### src/rtl/mcu_subsys_bus.sv
// Interconnect from the CPU native memory port to ROM, RAM and the peripheral window.
// Unmapped, ROM-write and timed-out accesses are terminated with an error response.
module mcu_subsys_bus #(
    parameter logic [31:0] ROM_BASE       = 32'h0000_0000,
    parameter logic [31:0] RAM_BASE       = 32'h0001_0000,
    parameter logic [31:0] PER_BASE       = 32'h1000_0000,
    parameter int          REGION_BITS    = 16,
    parameter int          TIMEOUT_CYCLES = 255,
    parameter logic [31:0] ERR_RDATA      = 32'hDEAD_BEEF
) (
    input  logic        clk,
    input  logic        rst_n,
    input  logic        cpu_mem_valid,
    output logic        cpu_mem_ready,
    input  logic [31:0] cpu_mem_addr,
    input  logic [31:0] cpu_mem_wdata,
    input  logic [3:0]  cpu_mem_wstrb,
    output logic [31:0] cpu_mem_rdata,
    output logic [31:0] s_addr,
    output logic [31:0] s_wdata,
    output logic [3:0]  s_wstrb,
    output logic        rom_valid,
    input  logic        rom_ready,
    input  logic [31:0] rom_rdata,
    output logic        ram_valid,
    input  logic        ram_ready,
    input  logic [31:0] ram_rdata,
    output logic        per_valid,
    input  logic        per_ready,
    input  logic [31:0] per_rdata,
    output logic        bus_err,
    output logic [31:0] err_addr,
    output logic [7:0]  err_count
);

    typedef enum logic [1:0] {
        ST_IDLE   = 2'd0,
        ST_ACCESS = 2'd1,
        ST_DONE   = 2'd2
    } state_e;

    // Last counter value before abort; the abort edge is where it would reach TIMEOUT_CYCLES.
    localparam logic [7:0] TMO_LAST = 8'(TIMEOUT_CYCLES - 1);

    state_e      state_q;
    logic [2:0]  valid_q;          // one-hot {per, ram, rom}, doubles as the registered select
    logic [7:0]  tmo_q;
    logic [31:0] rdata_q;
    logic [31:0] s_addr_q;
    logic [31:0] s_wdata_q;
    logic [3:0]  s_wstrb_q;
    logic        ready_q;
    logic        bus_err_q;
    logic [31:0] err_addr_q;
    logic [7:0]  err_count_q;
    logic [7:0]  err_count_d;

    logic        rom_hit_s;
    logic        ram_hit_s;
    logic        per_hit_s;
    logic        rom_wr_s;
    logic        sel_ready_s;
    logic [31:0] sel_rdata_s;

    function automatic logic region_hit(input logic [31:0] addr, input logic [31:0] base);
        return (((addr ^ base) >> REGION_BITS) == 32'd0);
    endfunction

    // Address decode of the live CPU request.
    always_comb begin
        rom_hit_s = region_hit(cpu_mem_addr, ROM_BASE);
        ram_hit_s = region_hit(cpu_mem_addr, RAM_BASE);
        per_hit_s = region_hit(cpu_mem_addr, PER_BASE);
        rom_wr_s  = rom_hit_s && (cpu_mem_wstrb != 4'd0);
    end

    // Response mux driven only by the registered select; other slaves are ignored.
    always_comb begin
        sel_ready_s = 1'b0;
        sel_rdata_s = 32'd0;
        case (valid_q)
            3'b001: begin
                sel_ready_s = rom_ready;
                sel_rdata_s = rom_rdata;
            end
            3'b010: begin
                sel_ready_s = ram_ready;
                sel_rdata_s = ram_rdata;
            end
            3'b100: begin
                sel_ready_s = per_ready;
                sel_rdata_s = per_rdata;
            end
            default: begin
                sel_ready_s = 1'b0;
                sel_rdata_s = 32'd0;
            end
        endcase
    end

    // Saturating error counter increment.
    always_comb begin
        if (err_count_q == 8'hFF) begin
            err_count_d = 8'hFF;
        end else begin
            err_count_d = err_count_q + 8'd1;
        end
    end

    // Transaction FSM with registered slave requests and CPU response.
    always_ff @(posedge clk) begin
        if (!rst_n) begin
            state_q     <= ST_IDLE;
            valid_q     <= 3'b000;
            tmo_q       <= 8'd0;
            rdata_q     <= 32'd0;
            s_addr_q    <= 32'd0;
            s_wdata_q   <= 32'd0;
            s_wstrb_q   <= 4'd0;
            ready_q     <= 1'b0;
            bus_err_q   <= 1'b0;
            err_addr_q  <= 32'd0;
            err_count_q <= 8'd0;
        end else begin
            ready_q   <= 1'b0;
            bus_err_q <= 1'b0;
            case (state_q)
                ST_IDLE: begin
                    if (cpu_mem_valid) begin
                        s_addr_q  <= cpu_mem_addr;
                        s_wdata_q <= cpu_mem_wdata;
                        s_wstrb_q <= cpu_mem_wstrb;
                        tmo_q     <= 8'd0;
                        if ((rom_hit_s && !rom_wr_s) || ram_hit_s || per_hit_s) begin
                            valid_q <= {per_hit_s, ram_hit_s, rom_hit_s};
                            state_q <= ST_ACCESS;
                        end else begin
                            valid_q     <= 3'b000;
                            rdata_q     <= ERR_RDATA;
                            ready_q     <= 1'b1;
                            bus_err_q   <= 1'b1;
                            err_addr_q  <= cpu_mem_addr;
                            err_count_q <= err_count_d;
                            state_q     <= ST_DONE;
                        end
                    end else begin
                        state_q <= ST_IDLE;
                    end
                end
                ST_ACCESS: begin
                    // A ready in the abort cycle takes priority over the timeout.
                    if (sel_ready_s) begin
                        valid_q <= 3'b000;
                        rdata_q <= sel_rdata_s;
                        ready_q <= 1'b1;
                        state_q <= ST_DONE;
                    end else if (tmo_q == TMO_LAST) begin
                        valid_q     <= 3'b000;
                        rdata_q     <= ERR_RDATA;
                        ready_q     <= 1'b1;
                        bus_err_q   <= 1'b1;
                        err_addr_q  <= s_addr_q;
                        err_count_q <= err_count_d;
                        state_q     <= ST_DONE;
                    end else begin
                        tmo_q <= tmo_q + 8'd1;
                    end
                end
                ST_DONE: begin
                    state_q <= ST_IDLE;
                end
                default: begin
                    valid_q <= 3'b000;
                    state_q <= ST_IDLE;
                end
            endcase
        end
    end

    assign rom_valid     = valid_q[0];
    assign ram_valid     = valid_q[1];
    assign per_valid     = valid_q[2];
    assign cpu_mem_ready = ready_q;
    assign cpu_mem_rdata = rdata_q;
    assign s_addr        = s_addr_q;
    assign s_wdata       = s_wdata_q;
    assign s_wstrb       = s_wstrb_q;
    assign bus_err       = bus_err_q;
    assign err_addr      = err_addr_q;
    assign err_count     = err_count_q;

endmodule

### config.mk
export PLATFORM = asap7
export DESIGN_NAME = mcu_subsys_bus
export DESIGN_NICKNAME = d
export VERILOG_FILES = /design/src/rtl/mcu_subsys_bus.sv
export SDC_FILE = /design/constraint.sdc
export NUM_CORES = 1
export LEC_CHECK = 0
export BUFFER_PORTS_ARGS = -buffer_cell BUFx4_ASAP7_75t_R
export CAP_MARGIN = 10
export CORE_MARGIN = 1
export CORE_UTILIZATION = 37
export CORNER = TC
export CTS_CLUSTER_SIZE = 12
export DETAILED_ROUTE_END_ITERATION = 6
export HOLD_SLACK_MARGIN = 3.0
export PLACE_DENSITY = 0.69
export SYNTH_ARGS = -nofsm -noshare
export SYNTH_HDL_FRONTEND = slang
export SYNTH_SLANG_ARGS = --single-unit
### constraint.sdc
# times in ps, capacitances in fF
create_clock -name clk -period 450 [get_ports clk]
set_input_delay 22.5 -clock clk [delete_from_list [all_inputs] [get_ports clk]]
set_output_delay 22.5 -clock clk [all_outputs]
set_load 2 [all_outputs]
### asap7_excerpts/config.mk
# From asap7/config.mk (excerpt)
# A value set with ?= is a default, which the design's own settings replace.
export DONT_USE_CELLS          = *x1p*_ASAP7* *xp*_ASAP7*
export DONT_USE_CELLS          += SDF* ICG*
export IO_PLACER_H             ?= M4
export IO_PLACER_V             ?= M5
export PLACE_DENSITY ?= 0.60
export MIN_ROUTING_LAYER       ?= M2
export MIN_CLK_ROUTING_LAYER   ?= M4
export MAX_ROUTING_LAYER       ?= M7
### asap7_excerpts/tech.lef
# From asap7/lef/asap7_tech_1x_201209.lef (excerpt)
LAYER M2
  TYPE ROUTING ;
  DIRECTION HORIZONTAL ;
  WIDTH 0.018 ;
  PITCH 0.045 0.036 ;
END M2
LAYER M3
  TYPE ROUTING ;
  DIRECTION VERTICAL ;
  PITCH 0.036 ;
  WIDTH 0.018 ;
END M3
LAYER M4
  TYPE ROUTING ;
  DIRECTION HORIZONTAL ;
  PITCH 0.048 ;
  WIDTH 0.024 ;
END M4
LAYER M5
  TYPE ROUTING ;
  DIRECTION VERTICAL ;
  PITCH 0.048 ;
  WIDTH 0.024 ;
END M5
LAYER M6
  TYPE ROUTING ;
  DIRECTION HORIZONTAL ;
  PITCH 0.064 ;
  WIDTH 0.032 ;
END M6
LAYER M7
  TYPE ROUTING ;
  DIRECTION VERTICAL ;
  PITCH 0.064 ;
  WIDTH 0.032 ;
  TYPE ROUTING ;
  DIRECTION VERTICAL ;
END M7
# From asap7/lef/asap7sc7p5t_28_R_1x_220121a.lef (excerpt)
SITE asap7sc7p5t
  CLASS CORE ;
  SIZE 0.054 BY 0.270 ;
END asap7sc7p5t
### asap7_excerpts/setRC.tcl
# From asap7/setRC.tcl (excerpt)
# kohm/um and fF/um, for estimates until the routed wires are extracted.
set_layer_rc -layer M2 -resistance 4.62311E-02 -capacitance 1.84542E-01
set_layer_rc -layer M3 -resistance 3.63251E-02 -capacitance 1.53955E-01
set_layer_rc -layer M4 -resistance 2.03083E-02 -capacitance 1.89434E-01
set_layer_rc -layer M5 -resistance 1.93005E-02 -capacitance 1.71593E-01
set_layer_rc -layer M6 -resistance 1.18619E-02 -capacitance 1.76146E-01
set_layer_rc -layer M7 -resistance 1.25311E-02 -capacitance 1.47030E-01
set_wire_rc -signal -resistance 3.23151E-02 -capacitance 1.73323E-01
set_wire_rc -clock -resistance 5.13971E-02 -capacitance 1.44549E-01
### asap7_excerpts/cells.lib
/* Parts of the Liberty data used for synthesis and timing (excerpt, values as in the source).
   Cells: for some kinds of gate, the type with the most instances after synthesis (run 1). It also
   covers part of the worst setup path after synthesis (run 1). Delay tables are given for some arcs
   of that path, cut to the rows and columns near its slews and loads. Further tables are examples,
   with their first few index points only. All files have the units and conditions of the first.
   Everything else is left out. */
/* asap7/lib/NLDM/asap7sc7p5t_INVBUF_RVT_TT_nldm_220122.lib.gz */
library (asap7sc7p5t_INVBUF_RVT_TT_nldm_211120) {
  delay_model : table_lookup;
  capacitive_load_unit (1,ff);
  leakage_power_unit : "1pW";
  time_unit : "1ps";
  voltage_unit : "1V";
  nom_temperature : 25;
  nom_voltage : 0.7;
  operating_conditions (PVT_0P7V_25C) {
    process : 1;
    temperature : 25;
    voltage : 0.7;
  }
  cell (INVx1_ASAP7_75t_R) {
    area : 0.04374;
    leakage_power () {
      value : 51.1588;
    }
    pin (Y) {
      direction : output;
      function : "!A";
      max_capacitance : 46.08;
    }
    pin (A) {
      direction : input;
      capacitance : 0.619928;
    }
  }
}
/* asap7/lib/NLDM/asap7sc7p5t_OA_RVT_TT_nldm_211120.lib.gz */
library (asap7sc7p5t_OA_RVT_TT_nldm_211120) {
  cell (OA211x2_ASAP7_75t_R) {
    area : 0.11664;
    leakage_power () {
      value : 158.446;
    }
    pin (Y) {
      direction : output;
      function : "(A1 * B * C) + (A2 * B * C)";
      max_capacitance : 92.16;
    }
    pin (A1) {
      direction : input;
      capacitance : 0.488092;
    }
    pin (A2) {
      direction : input;
      capacitance : 0.516908;
    }
    pin (B) {
      direction : input;
      capacitance : 0.393812;
    }
    pin (C) {
      direction : input;
      capacitance : 0.404454;
    }
  }
}
/* asap7/lib/NLDM/asap7sc7p5t_SEQ_RVT_TT_nldm_220123.lib */
library (asap7sc7p5t_SEQ_RVT_TT_nldm_220123) {
  lu_table_template (delay_template_7x7) {
    variable_1 : input_net_transition;
    variable_2 : total_output_net_capacitance;
  }
  power_lut_template (passive_power_template_7x1) {
    variable_1 : input_transition_time;
  }
  cell (DFFHQNx1_ASAP7_75t_R) {
    area : 0.2916;
    leakage_power () {
      value : 229.737;
    }
    pin (QN) {
      direction : output;
      function : "IQN";
      max_capacitance : 46.08;
      timing () {
        related_pin : "CLK";
        timing_sense : non_unate;
        timing_type : rising_edge;
        cell_fall (delay_template_7x7) {
          index_1 ("5, 10");
          index_2 ("1.44, 2.88, 5.76");
          values ( \
            "50.6291, 58.9449, 71.3712", \
            "52.3665, 60.6831, 73.1098" \
          );
        }
      }
    }
    pin (CLK) {
      direction : input;
      capacitance : 0.474736;
      internal_power () {
        when : "(!D * !QN)";
        fall_power (passive_power_template_7x1) {
          index_1 ("5, 10");
          values ( \
            "0.573837, 0.570405" \
          );
        }
      }
    }
    pin (D) {
      direction : input;
      capacitance : 0.558822;
    }
    ff (IQN,IQNN) {
      clocked_on : "CLK";
      next_state : "!D";
    }
  }
}
/* asap7/lib/NLDM/asap7sc7p5t_SIMPLE_RVT_TT_nldm_211120.lib.gz */
library (asap7sc7p5t_SIMPLE_RVT_TT_nldm_211120) {
  lu_table_template (delay_template_7x7_x1) {
    variable_1 : input_net_transition;
    variable_2 : total_output_net_capacitance;
  }
  cell (AND4x1_ASAP7_75t_R) {
    area : 0.10206;
    pin (Y) {
      direction : output;
      function : "(A * B * C * D)";
      max_capacitance : 46.08;
      timing () {
        related_pin : "D";
        timing_sense : positive_unate;
        timing_type : combinational;
        cell_fall (delay_template_7x7_x1) {
          index_1 ("20, 40");
          index_2 ("2.88, 5.76");
          values ( \
            "29.1128, 38.6305", \
            "35.2053, 44.7367" \
          );
        }
      }
    }
    pin (A) {
      direction : input;
      capacitance : 0.59462;
    }
    pin (B) {
      direction : input;
      capacitance : 0.552521;
    }
    pin (C) {
      direction : input;
      capacitance : 0.549304;
    }
    pin (D) {
      direction : input;
      capacitance : 0.567779;
    }
  }
  cell (NAND2x1_ASAP7_75t_R) {
    area : 0.08748;
    pin (Y) {
      direction : output;
      function : "(!A) + (!B)";
      max_capacitance : 46.08;
      timing () {
        related_pin : "B";
        timing_sense : negative_unate;
        timing_type : combinational;
        cell_rise (delay_template_7x7_x1) {
          index_1 ("20, 40");
          index_2 ("5.76, 11.52");
          values ( \
            "34.1504, 57.0868", \
            "41.8162, 64.6018" \
          );
        }
      }
    }
    pin (A) {
      direction : input;
      capacitance : 0.990183;
    }
    pin (B) {
      direction : input;
      capacitance : 0.990331;
    }
  }
  cell (OR2x2_ASAP7_75t_R) {
    area : 0.08748;
    leakage_power () {
      value : 150.186;
    }
    pin (Y) {
      direction : output;
      function : "(A) + (B)";
      max_capacitance : 92.16;
    }
    pin (A) {
      direction : input;
      capacitance : 0.506717;
    }
    pin (B) {
      direction : input;
      capacitance : 0.520764;
    }
  }
  cell (OR4x2_ASAP7_75t_R) {
    area : 0.11664;
    pin (Y) {
      direction : output;
      function : "(A) + (B) + (C) + (D)";
      max_capacitance : 92.16;
      timing () {
        related_pin : "D";
        timing_sense : positive_unate;
        timing_type : combinational;
        cell_fall (delay_template_7x7_x1) {
          index_1 ("20, 40, 80");
          index_2 ("1.44, 2.88");
          values ( \
            "48.3462, 53.0483", \
            "51.7087, 56.423", \
            "57.3003, 62.1038" \
          );
        }
      }
    }
    pin (A) {
      direction : input;
      capacitance : 0.594252;
    }
    pin (B) {
      direction : input;
      capacitance : 0.551577;
    }
    pin (C) {
      direction : input;
      capacitance : 0.548324;
    }
    pin (D) {
      direction : input;
      capacitance : 0.565738;
    }
  }
}
# Word-level counts from Yosys, hierarchy flattened
# Index checks and enable logic that the tools add are counted.
# classes
n_reduce_logical	16
n_eq_ne	13
n_bitwise	3
mux	39
n_addsub	2
# op_table
cell	n
$mux W32	8
$pmux W32 S2	2
$logic_not A32 Y1	3
$pmux W32 S3	1
$mux W8	8
$pmux W8 S2	2
$add A8 B1 Y8 const B	2
$eq A8 B8 Y1 const B	2
$mux W3	4
$ne A2 B2 Y1 const B	5
$pmux W3 S3	1
$mux W2	4
$reduce_and A4 Y1	2
$mux W1	5
$reduce_and A5 Y1	1
$pmux W1 S2	2
$pmux W2 S2	1
$reduce_bool A4 Y1	1
$eq A3 B1 Y1 const B	1
$eq A3 B2 Y1 const B	1
$eq A3 B3 Y1 const B	1
$ne A3 B3 Y1 const B	1
$not A1 Y1	3
$pmux W1 S3	1
other kinds (9)	11
# word_totals
out_inout_bits	145
elab_cells	84
input_bits	170
reg_bits	155

# Depth between registers and ports, before layout
# Gate-level depths: netlist (run 1).
# logic_depth
word_depth	9
depth_mapped	8
depth_no_buf	6

# Least setup slack after synthesis (run 1)
# OpenSTA, ideal clock, no wires.
# synth_timing
path_type	register -> register
startpoint	register tmo_q[3]
endpoint	register valid_q[2]
period_less_slack_ps	322.7
arrival_time_ps	304.7
setup_time_ps	17.9
required_ps	432.1
path_slack_ps	127.3
path_stages_with_launch	7
path_buffers	0
cell_sequence	DFFHQNx1 OR4x2 OR5x1 AND4x1 NAND2x1 AND4x1 OA21x2
# synth_via
elab_chain_cells	3
# synth_lines
element	line	rtl
from (decl)	47	logic [7:0] tmo_q;
from (signal assigned)	166	tmo_q <= tmo_q + 8'd1;
$eq A8 B8 Y1	157	end else if (tmo_q == TMO_LAST) begin
$ne A3 B3 Y1 (no line)	--	
$reduce_and A3 Y1 (no line)	--	
to (signal assigned)	135	valid_q <= {per_hit_s, ram_hit_s, rom_hit_s};
to (decl)	46	logic [2:0] valid_q;
# No other way between the ends.
# A chain may end at the register's enable or synchronous reset.

# Worst setup path in the final report (run 1)
# Same ends and word-level chain as after synthesis.

# Use of the excerpt's cells after synthesis (run 1)
# synth_cells_by_type
cell	n	area_um2
DFFHQNx1	155	45.198
INVx1	153	6.692
OA211x2	130	15.163
OR2x2	69	6.036
NAND2x1	8	0.700
AND4x1	6	0.612
OR4x2	4	0.467
types not in the excerpt (29)	334	34.044
total	859	108.913

# Slew, load and delay along the worst setup path after synthesis (run 1)
# OpenSTA, ideal clock, no wires.
# synth_path_start
path_type	register -> register
launch_clk_at_ps	0.0
# synth_arcs
cell	arc	edges	in_slew_ps	load_cap_fF	arc_delay_ps
DFFHQNx1	CLK->QN	rise->fall	0.0	2.88	57.2
OR4x2	D->Y	fall->fall	35.0	1.52	51.1
OR5x1	E->Y	fall->fall	17.5	1.66	53.6
AND4x1	D->Y	fall->fall	23.3	3.56	32.4
NAND2x1	B->Y	fall->rise	26.9	8.55	47.9
AND4x1	B->Y	rise->rise	81.5	0.58	41.4
OA21x2	A2->Y	rise->rise	14.8	0.56	21.2
# synth_path_end
arrival_time_ps	304.7
required_ps	432.1
path_slack_ps	127.3

==> results of run 1 <==
-- report_power, final --
group          internal [mW]  switching (mW)
sequential             0.436         0.00756
clock                  0.248           0.172
combinational          0.129          0.0833
-- metrics by stage --
| stage | hold WS (ps) | power (mW) | utilization [%] | setup WS [ps] | std cells |
|---|---|---|---|---|---|
| 3_3_place_gp | 58.4 | 0.653 | 48.2 | 92.1 | 1244 |
| 5_1_grt | 3.05 | 1.10 | 52.8 | 88.7 | 1379 |
| 4_1_cts | 3.65 | 1.08 | 52.7 | 101 | 1373 |
| 2_1_floorplan | 41.9 | 0.563 | - | 127 | 859 |
| 3_5_place_dp | 59.3 | 0.654 | 48.2 | 88.3 | 1244 |
| 6_report | 8.15 | 1.08 | 52.8 | 97.9 | 1379 |
-- cell families (layout without fill, tap and decap cells) --
group / after synthesis / in the layout
AO/OA/AOI/OAI: 298 / 298
buffers and inverters: 221 / 615
AND/OR/NAND/NOR: 182 / 182
flip-flops: 155 / 155
XOR/XNOR: 3 / 3
-- repair_timing --
item / in CTS / in global routing
setup endpoints to repair: 0 / 0
endpoints found under the hold margin: 98 / 6
setup buffers: 0 / 0
hold buffers: 97 / 6
-- final cells by class --
cell class | count | area share [%]
inverter | 154 | 4.39
clock buffer | 23 | 3.30
clock inverter | 9 | 0.540
sequential | 155 | 29.4
multi-input combinational | 483 | 33.6
timing repair buffer | 429 | 26.4
tap | 126 | 2.39
-- final timing paths --
path | end | cells after the start | start | slack (ps)
worst max-delay path | valid_q[2] | 6 | tmo_q[3] | 98
worst min-delay path | cpu_mem_rdata[22] | 4 | ram_rdata[22] | 8
worst max register to register | valid_q[2] | 6 | tmo_q[3] | 98
worst min register to register | err_addr[2] | 1 | err_addr[2] | 59
-- registers in the layout, summed over array words and instances, names as in the netlist --
| name | flops |
|---|---|
| s_wstrb | 4 |
| cpu_mem_ready | 1 |
| bus_err | 1 |
| err_count | 8 |
| valid_q | 3 |
| err_addr | 32 |
| s_addr | 32 |
| cpu_mem_rdata | 32 |
| s_wdata | 32 |
| state_q | 2 |
| tmo_q | 8 |
-- cell usage in the layout, fill, tap and decap left out, drive strengths merged, types with 6 or more instances in the layout --
cell type and n:
AO221 25, DFFHQN 155, AND2 47, OR2 70, OA21 38, BUF 452
NOR2 9, OA211 130, AO32 11, AND4 6, AND3 11, AO22 41
AO21 41, OR3 8, INV 163, OR4 12, NAND2 8
-- metal layers --
layer / GRT usage, % / wire length (um)
M2: 21.1 / 1130
M3: 17.9 / 1300
M4: 5.66 / 398
M5: 2.73 / 122
M6: 0 / 0
M7: 0 / 0
-- worst max-delay path: cells and delay by family, from the launching register on --
family	cells	cell delay (ps)
AOI/OAI and AO/OA	1	22
DFF	1	64
and+or+nand+nor	5	248
==> impl_metrics.tcl, run 1 <==
set metrics [dict create \
    finalClockSkew_ps 6.10 \
    cts_htree_levels 4 \
    cap_violations 0 \
    dieHeight_um 19.2 \
    clockBufferDepth 2 \
    grt_max_degree 97 \
    hpwl_mm 2.11 \
    seqCellArea_um2 45.2 \
    synthTopCellsByCount "DFFHQNx1 (155), INVx1 (153), OA211x2 (130), OR2x2 (69), BUFx2 (60)" \
    synthCells 859 \
    leakage_nw 153 \
    max_freq_mhz 2840 \
    ys_seq_area_share_pct 41.5 \
    required_ps 520 \
    firstDrtPassIters 4 \
    avgSynthCellArea_um2 0.127 \
    numCtsBuffers 17 \
    die_w_um 19.2 \
    synthArstFlopShare_pct 0 \
    critPathArrivalTime_ps 422 \
    ant_nets 0 \
    worstPathMaxFanout 10 \
    syn_nets 1029 \
    synth_warnings 1 \
    wl_per_cell_um 2.14 \
    clk_latency_ps 85 \
    peakVddDrop_uv 2920 \
    diodes 0 \
    setup_violations 0 \
    initial_core_util_pct 37.4 \
    status "finished clean" \
    fin_setup_tns_ps 0 \
    n_fill_cell 1408 \
    die-area_um2 367 \
    path_cells "OR4x2 > OR5x1 > AND4x1 > NAND2x1 > AND4x1 > OA21x2" \
    endpoint_kind "register" \
    yosysMostFrequentCell "DFFHQNx1" \
    synthDominantCellAreaShare_pct 41.5 \
    hold_path_class "in2reg" \
    ctsResizeCount 0 \
    min_period_ps 352 \
    synth-compound-area-share_pct 31.6 \
    drt_first_iter_violations 287 \
    path_clk_slew_ps 17 \
    dpl-instance-area_um2 140 \
    cts.sinks 155 \
    root_buffer "BUFx4" \
    vias_per_cell 6.84 \
    ys.flop_type "DFFHQNx1" \
    max_slew_margin_pct 42.6 \
    slew_viol_final 0 \
    cts_tree "done" \
    core_um2 291 \
    cp_slowest_cell "DFFHQNx1" \
    synth_comb_area_leader "compound AO/OA/AOI/OAI gates" \
    grt_pass1_wl_mm 4.54 \
    drt-total-wl_mm 2.95 \
    layout-drive-gt1-share_pct 60.5 \
    hold_viol 0 \
    tightest_slew_ps 184 \
    fin_nets 1410 \
    synthXorXnorAreaFrac_pct 0.442 \
    synth_fa_ha_area_share_pct 0 \
    powerDensity_mw_per_mm2 6990 \
    final_area_um2 154 \
    ys_ff_latch 155 \
    grt_pass1_vias 8906 \
    syn_to_final_growth_pct 41.3 \
    critical_path_class "reg2reg" \
    drcViolationCount 0 \
    crit_top_cell "AND4x1" \
    synth-simple-area-share_pct 15.4 \
    fin_crit_sh_pct 78.2 \
    port_buffers 314 \
    synth.cell_area_um2 109 \
    grt_setup_unrepaired "false" \
    multi_input_area_um2 51.7 \
    yosys.area.top_type "DFFHQNx1" \
    startpoint_type "register" \
    rows 63 \
    grt_use_total_pct 9.62 \
    place.gp.congestion 0.577 \
    grt_overflow 0 \
    slowest_delay_ps 64 \
    synth_area_leaders "DFFHQNx1 (41%), OA211x2 (14%), INVx1 (6.1%)" \
    io_pins 315 \
    yosysUniqueCellTypes 36 \
    vias 9436 \
]
Power figures use the tool's default switching activity.
==> inputs of run 2 (changes only) <==
--- a/config.mk
+++ b/config.mk
@@ -13,7 +13,7 @@
 export CTS_CLUSTER_SIZE = 12
 export DETAILED_ROUTE_END_ITERATION = 6
 export HOLD_SLACK_MARGIN = 3.0
-export PLACE_DENSITY = 0.69
+export PLACE_DENSITY = 0.72
 export SYNTH_ARGS = -nofsm -noshare
 export SYNTH_HDL_FRONTEND = slang
 export SYNTH_SLANG_ARGS = --single-unit
==> constraint.sdc (replaced) <==
# times in ps, capacitances in fF
create_clock -name clk -period 310 [get_ports clk]
set_input_delay 15.5 -clock clk [delete_from_list [all_inputs] [get_ports clk]]
set_output_delay 15.5 -clock clk [all_outputs]
set_load 2 [all_outputs]
==> run 2 against run 1 <==
Core utilization is 2.1 points higher. Critical path type unchanged. Sequential cell count stayed put. Clock skew is 0.73 ps lower. Highest routed layer unchanged.
==> impl_metrics.tcl, run 2 (synthesized netlist as in run 1, its figures left out) <==
set metrics [dict create \
    fin_hold_ws_ps 5.93 \
    critical_path_class "reg2reg" \
    tightest_slew_ps 116 \
    drt_first_iter_violations 325 \
    critPathArrivalTime_ps 381 \
    max_slew_margin_pct 63.9 \
    io_pins 315 \
    status "finished clean" \
    final_area_um2 160 \
    swShare_pct 24.9 \
    firstDrtPassIters 4 \
    slowest_delay_ps 68 \
    final_cell_mix "BUFx4 (315), DFFHQNx1 (155), INVx1 (153)" \
    required_ps 388 \
    drcViolationCount 0 \
    hold_path_class "in2reg" \
    place.gp.congestion 0.557 \
    vias 9733 \
    cts_tree "done" \
    startpoint_type "register" \
    max_freq_mhz 3300 \
    critical_path.top_delay_family "simple AND/OR/NAND/NOR gates" \
    path_clk_slew_ps 17 \
    core_um2 291 \
    peakVddDrop_uv 4090 \
    fin_cells 1453 \
    grt_max_degree 58 \
    cp_slowest_cell "DFFHQNx1" \
    clockBufferDepth 2 \
    syn_to_final_growth_pct 46.9 \
    rows 63 \
    power.switching_mw 0.385 \
    vias_per_cell 6.70 \
    grt_pass1_wl_mm 4.68 \
    fin_nets 1484 \
    p_total_mw 1.54 \
    wl_per_cell_um 2.10 \
    die_w_um 19.2 \
    worstPathMaxFanout 24 \
    numCtsBuffers 17 \
    leakage_nw 162 \
    grt_pass1_vias 9265 \
    dp_cells 1273 \
    grt_use_total_pct 9.90 \
    clkPwrFrac_pct 37.4 \
    hold_viol 0 \
    port_buffers 314 \
    root_buffer "BUFx4" \
    finalClockSkew_ps 5.37 \
    min_period_ps 303 \
    dieHeight_um 19.2 \
    layout_commonest_cell "BUFx4" \
    layout-drive-gt1-share_pct 62.8 \
    initial_core_util_pct 37.4 \
    hpwl_mm 2.19 \
    diodes 0 \
    cap_violations 0 \
    clk_latency_ps 85 \
    combPwrFrac_pct 20.8 \
    endpoint_kind "register" \
    path_buf_inv 3 \
    grt_overflow 0 \
    powerDensity_mw_per_mm2 9640 \
    die-area_um2 367 \
    setup_violations 0 \
    slew_viol_final 0 \
    cts_htree_levels 4 \
    ant_nets 0 \
    dpl-instance-area_um2 144 \
    cts.sinks 155 \
    fin_crit_sh_pct 97.9 \
    power_frac_seq_pct 41.7 \
    drt-total-wl_mm 3.06 \
    path_cells "INVx2 > OR4x2 > NAND3x1 > BUFx3 > NAND2x1 > BUFx6f > AO221x1 > OA211x2" \
    p_int_mw 1.16 \
]
-- run 2: cell count changes in the layout (fill, tap and decap cells not counted), sizes merged --
| cell | delta |
|---|---|
| BUF | +73 |
| INV | +1 |
-- run 2: layout make-up --
| cell class | instances | area [um^2] |
|---|---|---|
| clock buffers | 22 | 4.64 |
| clock inverters | 10 | 0.919 |
| fillers | 1421 | 131 |
| inverters | 154 | 6.75 |
| multi-input cells | 483 | 51.8 |
| flip-flops and latches | 155 | 45.2 |
| well taps | 126 | 3.67 |
| repair buffers | 503 | 47.0 |
-- run 2: final timing paths --
path               startpoint               end  slack (ps)  cells past startpoint
setup / recovery   valid_q[2]  cpu_mem_rdata[3]           7                      8
hold reg to reg   err_addr[2]       err_addr[2]          61                      1
setup reg to reg   valid_q[2]  cpu_mem_rdata[3]           7                      8
hold / removal          rst_n        s_wdata[3]           6                      3
-- run 2: metal layers --
layer	vias up	track usage [%]	routed length [um]	part of all wire, %
M7	-	0	0	0
M6	0	0	0	0
M5	0	2.66	121	4.0
M4	142	5.96	421	14
M3	650	18.9	1390	46
M2	5039	21.1	1120	37
M1	3902	-	-	-
-- run 2: tightest hold or removal path: stages --
cell,delay (ps)
BUFx2,13
BUFx4,32
OA211x2,28
-- run 2: what timing repair did --
| action | 4_1_cts | 5_1_grt |
|---|---|---|
| hold endpoints to repair | 118 | 23 |
| endpoints found under the setup margin | 0 | 32 |
| hold buffers | 124 | 23 |
| setup buffers | 0 | 1 |
| gates resized for setup | 0 | 1 |
-- run 2: power by group through the flow --
stage	combinational, mW	sequential, mW	clock [mW]
CTS	0.318	0.644	0.584
global route	0.336	0.644	0.600
floorplan	0.155	0.662	0
finish	0.321	0.644	0.578
detailed placement	0.291	0.663	0
global placement	0.290	0.663	0
-- run 2: per-stage QoR --
stage | util, % | setup slack [ps] | setup TNS (ps)
floorplan | - | 3.15 | 0
global placement | 49.3 | 6.91 | 0
detailed placement | 49.3 | 3.80 | 0
CTS | 54.3 | 5.34 | 0
global route | 54.9 | -0.138 | -0.138
finish | 54.9 | 6.56 | 0
==> inputs of run 3 (changes only) <==
--- a/config.mk
+++ b/config.mk
@@ -7,13 +7,13 @@
 export LEC_CHECK = 0
 export BUFFER_PORTS_ARGS = -buffer_cell BUFx4_ASAP7_75t_R
 export CAP_MARGIN = 10
-export CORE_MARGIN = 1
+export CORE_MARGIN = 1.2
 export CORE_UTILIZATION = 37
 export CORNER = TC
 export CTS_CLUSTER_SIZE = 12
 export DETAILED_ROUTE_END_ITERATION = 6
 export HOLD_SLACK_MARGIN = 3.0
-export PLACE_DENSITY = 0.72
+export PLACE_DENSITY = 0.66
 export SYNTH_ARGS = -nofsm -noshare
 export SYNTH_HDL_FRONTEND = slang
 export SYNTH_SLANG_ARGS = --single-unit
==> run 3 against run 2 <==
Non-clock buffer count fell by 3. Fmax decreased by 0.53%. Final area rose by 0.15%. Clock power grew 2%. Critical endpoint is now err_count[0]. Largest cell class unchanged. Highest routed layer unchanged.
==> impl_metrics.tcl, run 3 (synthesized netlist as in run 1, its figures left out) <==
set metrics [dict create \
    wl_per_cell_um 2.16 \
    numCtsBuffers 17 \
    io_pins 315 \
    endpoint_kind "register" \
    p_total_mw 1.55 \
    min_path_cells 4 \
    clk_latency_ps 87 \
    startpoint_type "register" \
    place.gp.congestion 0.546 \
    reg2reg_slack_ps 5 \
    wl_m3_mm 1.39 \
    grt_setup_unrepaired "false" \
    fin_setup_tns_ps 0 \
    min_to "s_addr[24]" \
    path_cells "OR4x2 > OR5x1 > BUFx3 > OR4x1 > AO21x1 > OA211x2" \
    port_buffers 314 \
    grt_pass1_vias 9267 \
    slew_viol_final 0 \
    worstPathMaxFanout 5 \
    final_cell_mix "BUFx4 (315), DFFHQNx1 (155), INVx1 (153)" \
    path_clk_slew_ps 17 \
    slowest_delay_ps 64 \
    finalClockSkew_ps 8.48 \
    hold_path_class "in2reg" \
    dp_cells 1267 \
    hold_viol 0 \
    powerDensity_mw_per_mm2 9700 \
    critical_path_class "reg2reg" \
    cp_slowest_cell "DFFHQNx1" \
    min_period_ps 305 \
    cts.sinks 155 \
    die_w_um 19.6 \
    seqCellArea_um2 45.2 \
    fin_cells 1449 \
    tightest_slew_ps 111 \
    fin_nets 1482 \
    grt_use_total_pct 9.63 \
    setup_violations 0 \
    syn_to_final_growth_pct 47.1 \
    path_buf_inv 1 \
    peakVddDrop_uv 3960 \
    layout-drive-gt1-share_pct 62.6 \
    fin_util_pct 56.1 \
    leakage_nw 162 \
    r2r_cells 6 \
    core_um2 286 \
    ant_nets 0 \
    worstReg2RegStart "tmo_q[5]" \
    fin_crit_sh_pct 98.4 \
    grt_overflow 0 \
    firstDrtPassIters 4 \
    grt_pass1_wl_mm 4.79 \
    max_freq_mhz 3280 \
    root_buffer "BUFx4" \
    max_slew_margin_pct 65.3 \
    drt-total-wl_mm 3.14 \
    hpwl_mm 2.24 \
    critPathArrivalTime_ps 380 \
    dieHeight_um 19.6 \
    cap_violations 0 \
    clockBufferDepth 2 \
    multi_input_area_um2 51.8 \
    drt-m2-wl_mm 1.23 \
    cts_tree "done" \
    r2r_end "err_count[0]" \
    vias 9811 \
    die-area_um2 382 \
    grt_max_degree 63 \
    diodes 0 \
    required_ps 385 \
    drcViolationCount 0 \
    critical_path.top_delay_family "simple AND/OR/NAND/NOR gates" \
    status "finished clean" \
    cts_htree_levels 4 \
    vias_per_cell 6.77 \
    ctsResizeCount 0 \
    n_fill_cell 1479 \
    initial_core_util_pct 38.1 \
    rows 62 \
    wl_m4_um 375 \
    layout_commonest_cell "BUFx4" \
    drt_first_iter_violations 256 \
    holdCritStartpoint "cpu_mem_addr[24]" \
]
run 3: worst reg2reg max path, stage delays in order, from the launching register on:
cell      delay (ps)
DFFHQNx1          64
OR4x2             49
OR5x1             53
BUFx3             23
OR4x1             42
AO21x1            27
OA211x2           36
run 3: area by class of cell:
| cell class | count | area share [%] |
|---|---|---|
| multi-input combinational | 484 | 32.3 |
| timing repair buffer | 500 | 29.2 |
| sequential | 155 | 28.2 |
| inverter | 154 | 4.21 |
| clock buffer | 22 | 2.88 |
| tap | 124 | 2.26 |
| clock inverter | 10 | 0.937 |
run 3: how the worst max path moves through the flow:
stage	from	end	slack [ps]	cells after the start
floorplan	valid_q[1]	cpu_mem_rdata[10]	3	7
global placement	valid_q[2]	cpu_mem_rdata[6]	8	6
detailed placement	valid_q[2]	cpu_mem_rdata[25]	6	6
CTS	tmo_q[5]	err_count[0]	4	6
global route	tmo_q[5]	err_count[0]	0.7	6
finish	tmo_q[5]	err_count[0]	5	6
run 3: per-stage QoR:
| stage | setup WS, ps | area, um^2 | hold WS, ps |
|---|---|---|---|
| after floorplan | 3.15 | 109 | 34.9 |
| after global placement | 7.57 | 143 | 58.6 |
| after detailed placement | 5.61 | 143 | 58.9 |
| after CTS | 4.38 | 158 | 3.14 |
| after global routing | 0.686 | 160 | 3.01 |
| final | 4.93 | 160 | 5.73 |
run 3: routing by layer:
layer	vias up	part of all wire [%]	GRT usage, %
M1	3900	-	-
M6	0	0	0
M7	-	0	0
M2	5145	39	21.5
M5	0	4.4	2.90
M3	621	44	17.9
M4	145	12	5.06
run 3: power breakdown:
part	internal, mW	switching, mW
clock	0.332	0.259
sequential	0.633	0.0105
combinational	0.195	0.125
run 3: repair_timing:
item                       CTS  global route
setup endpoints to repair    0            40
setup buffers                0             3
hold endpoints to repair   110            24
hold buffers               122            24
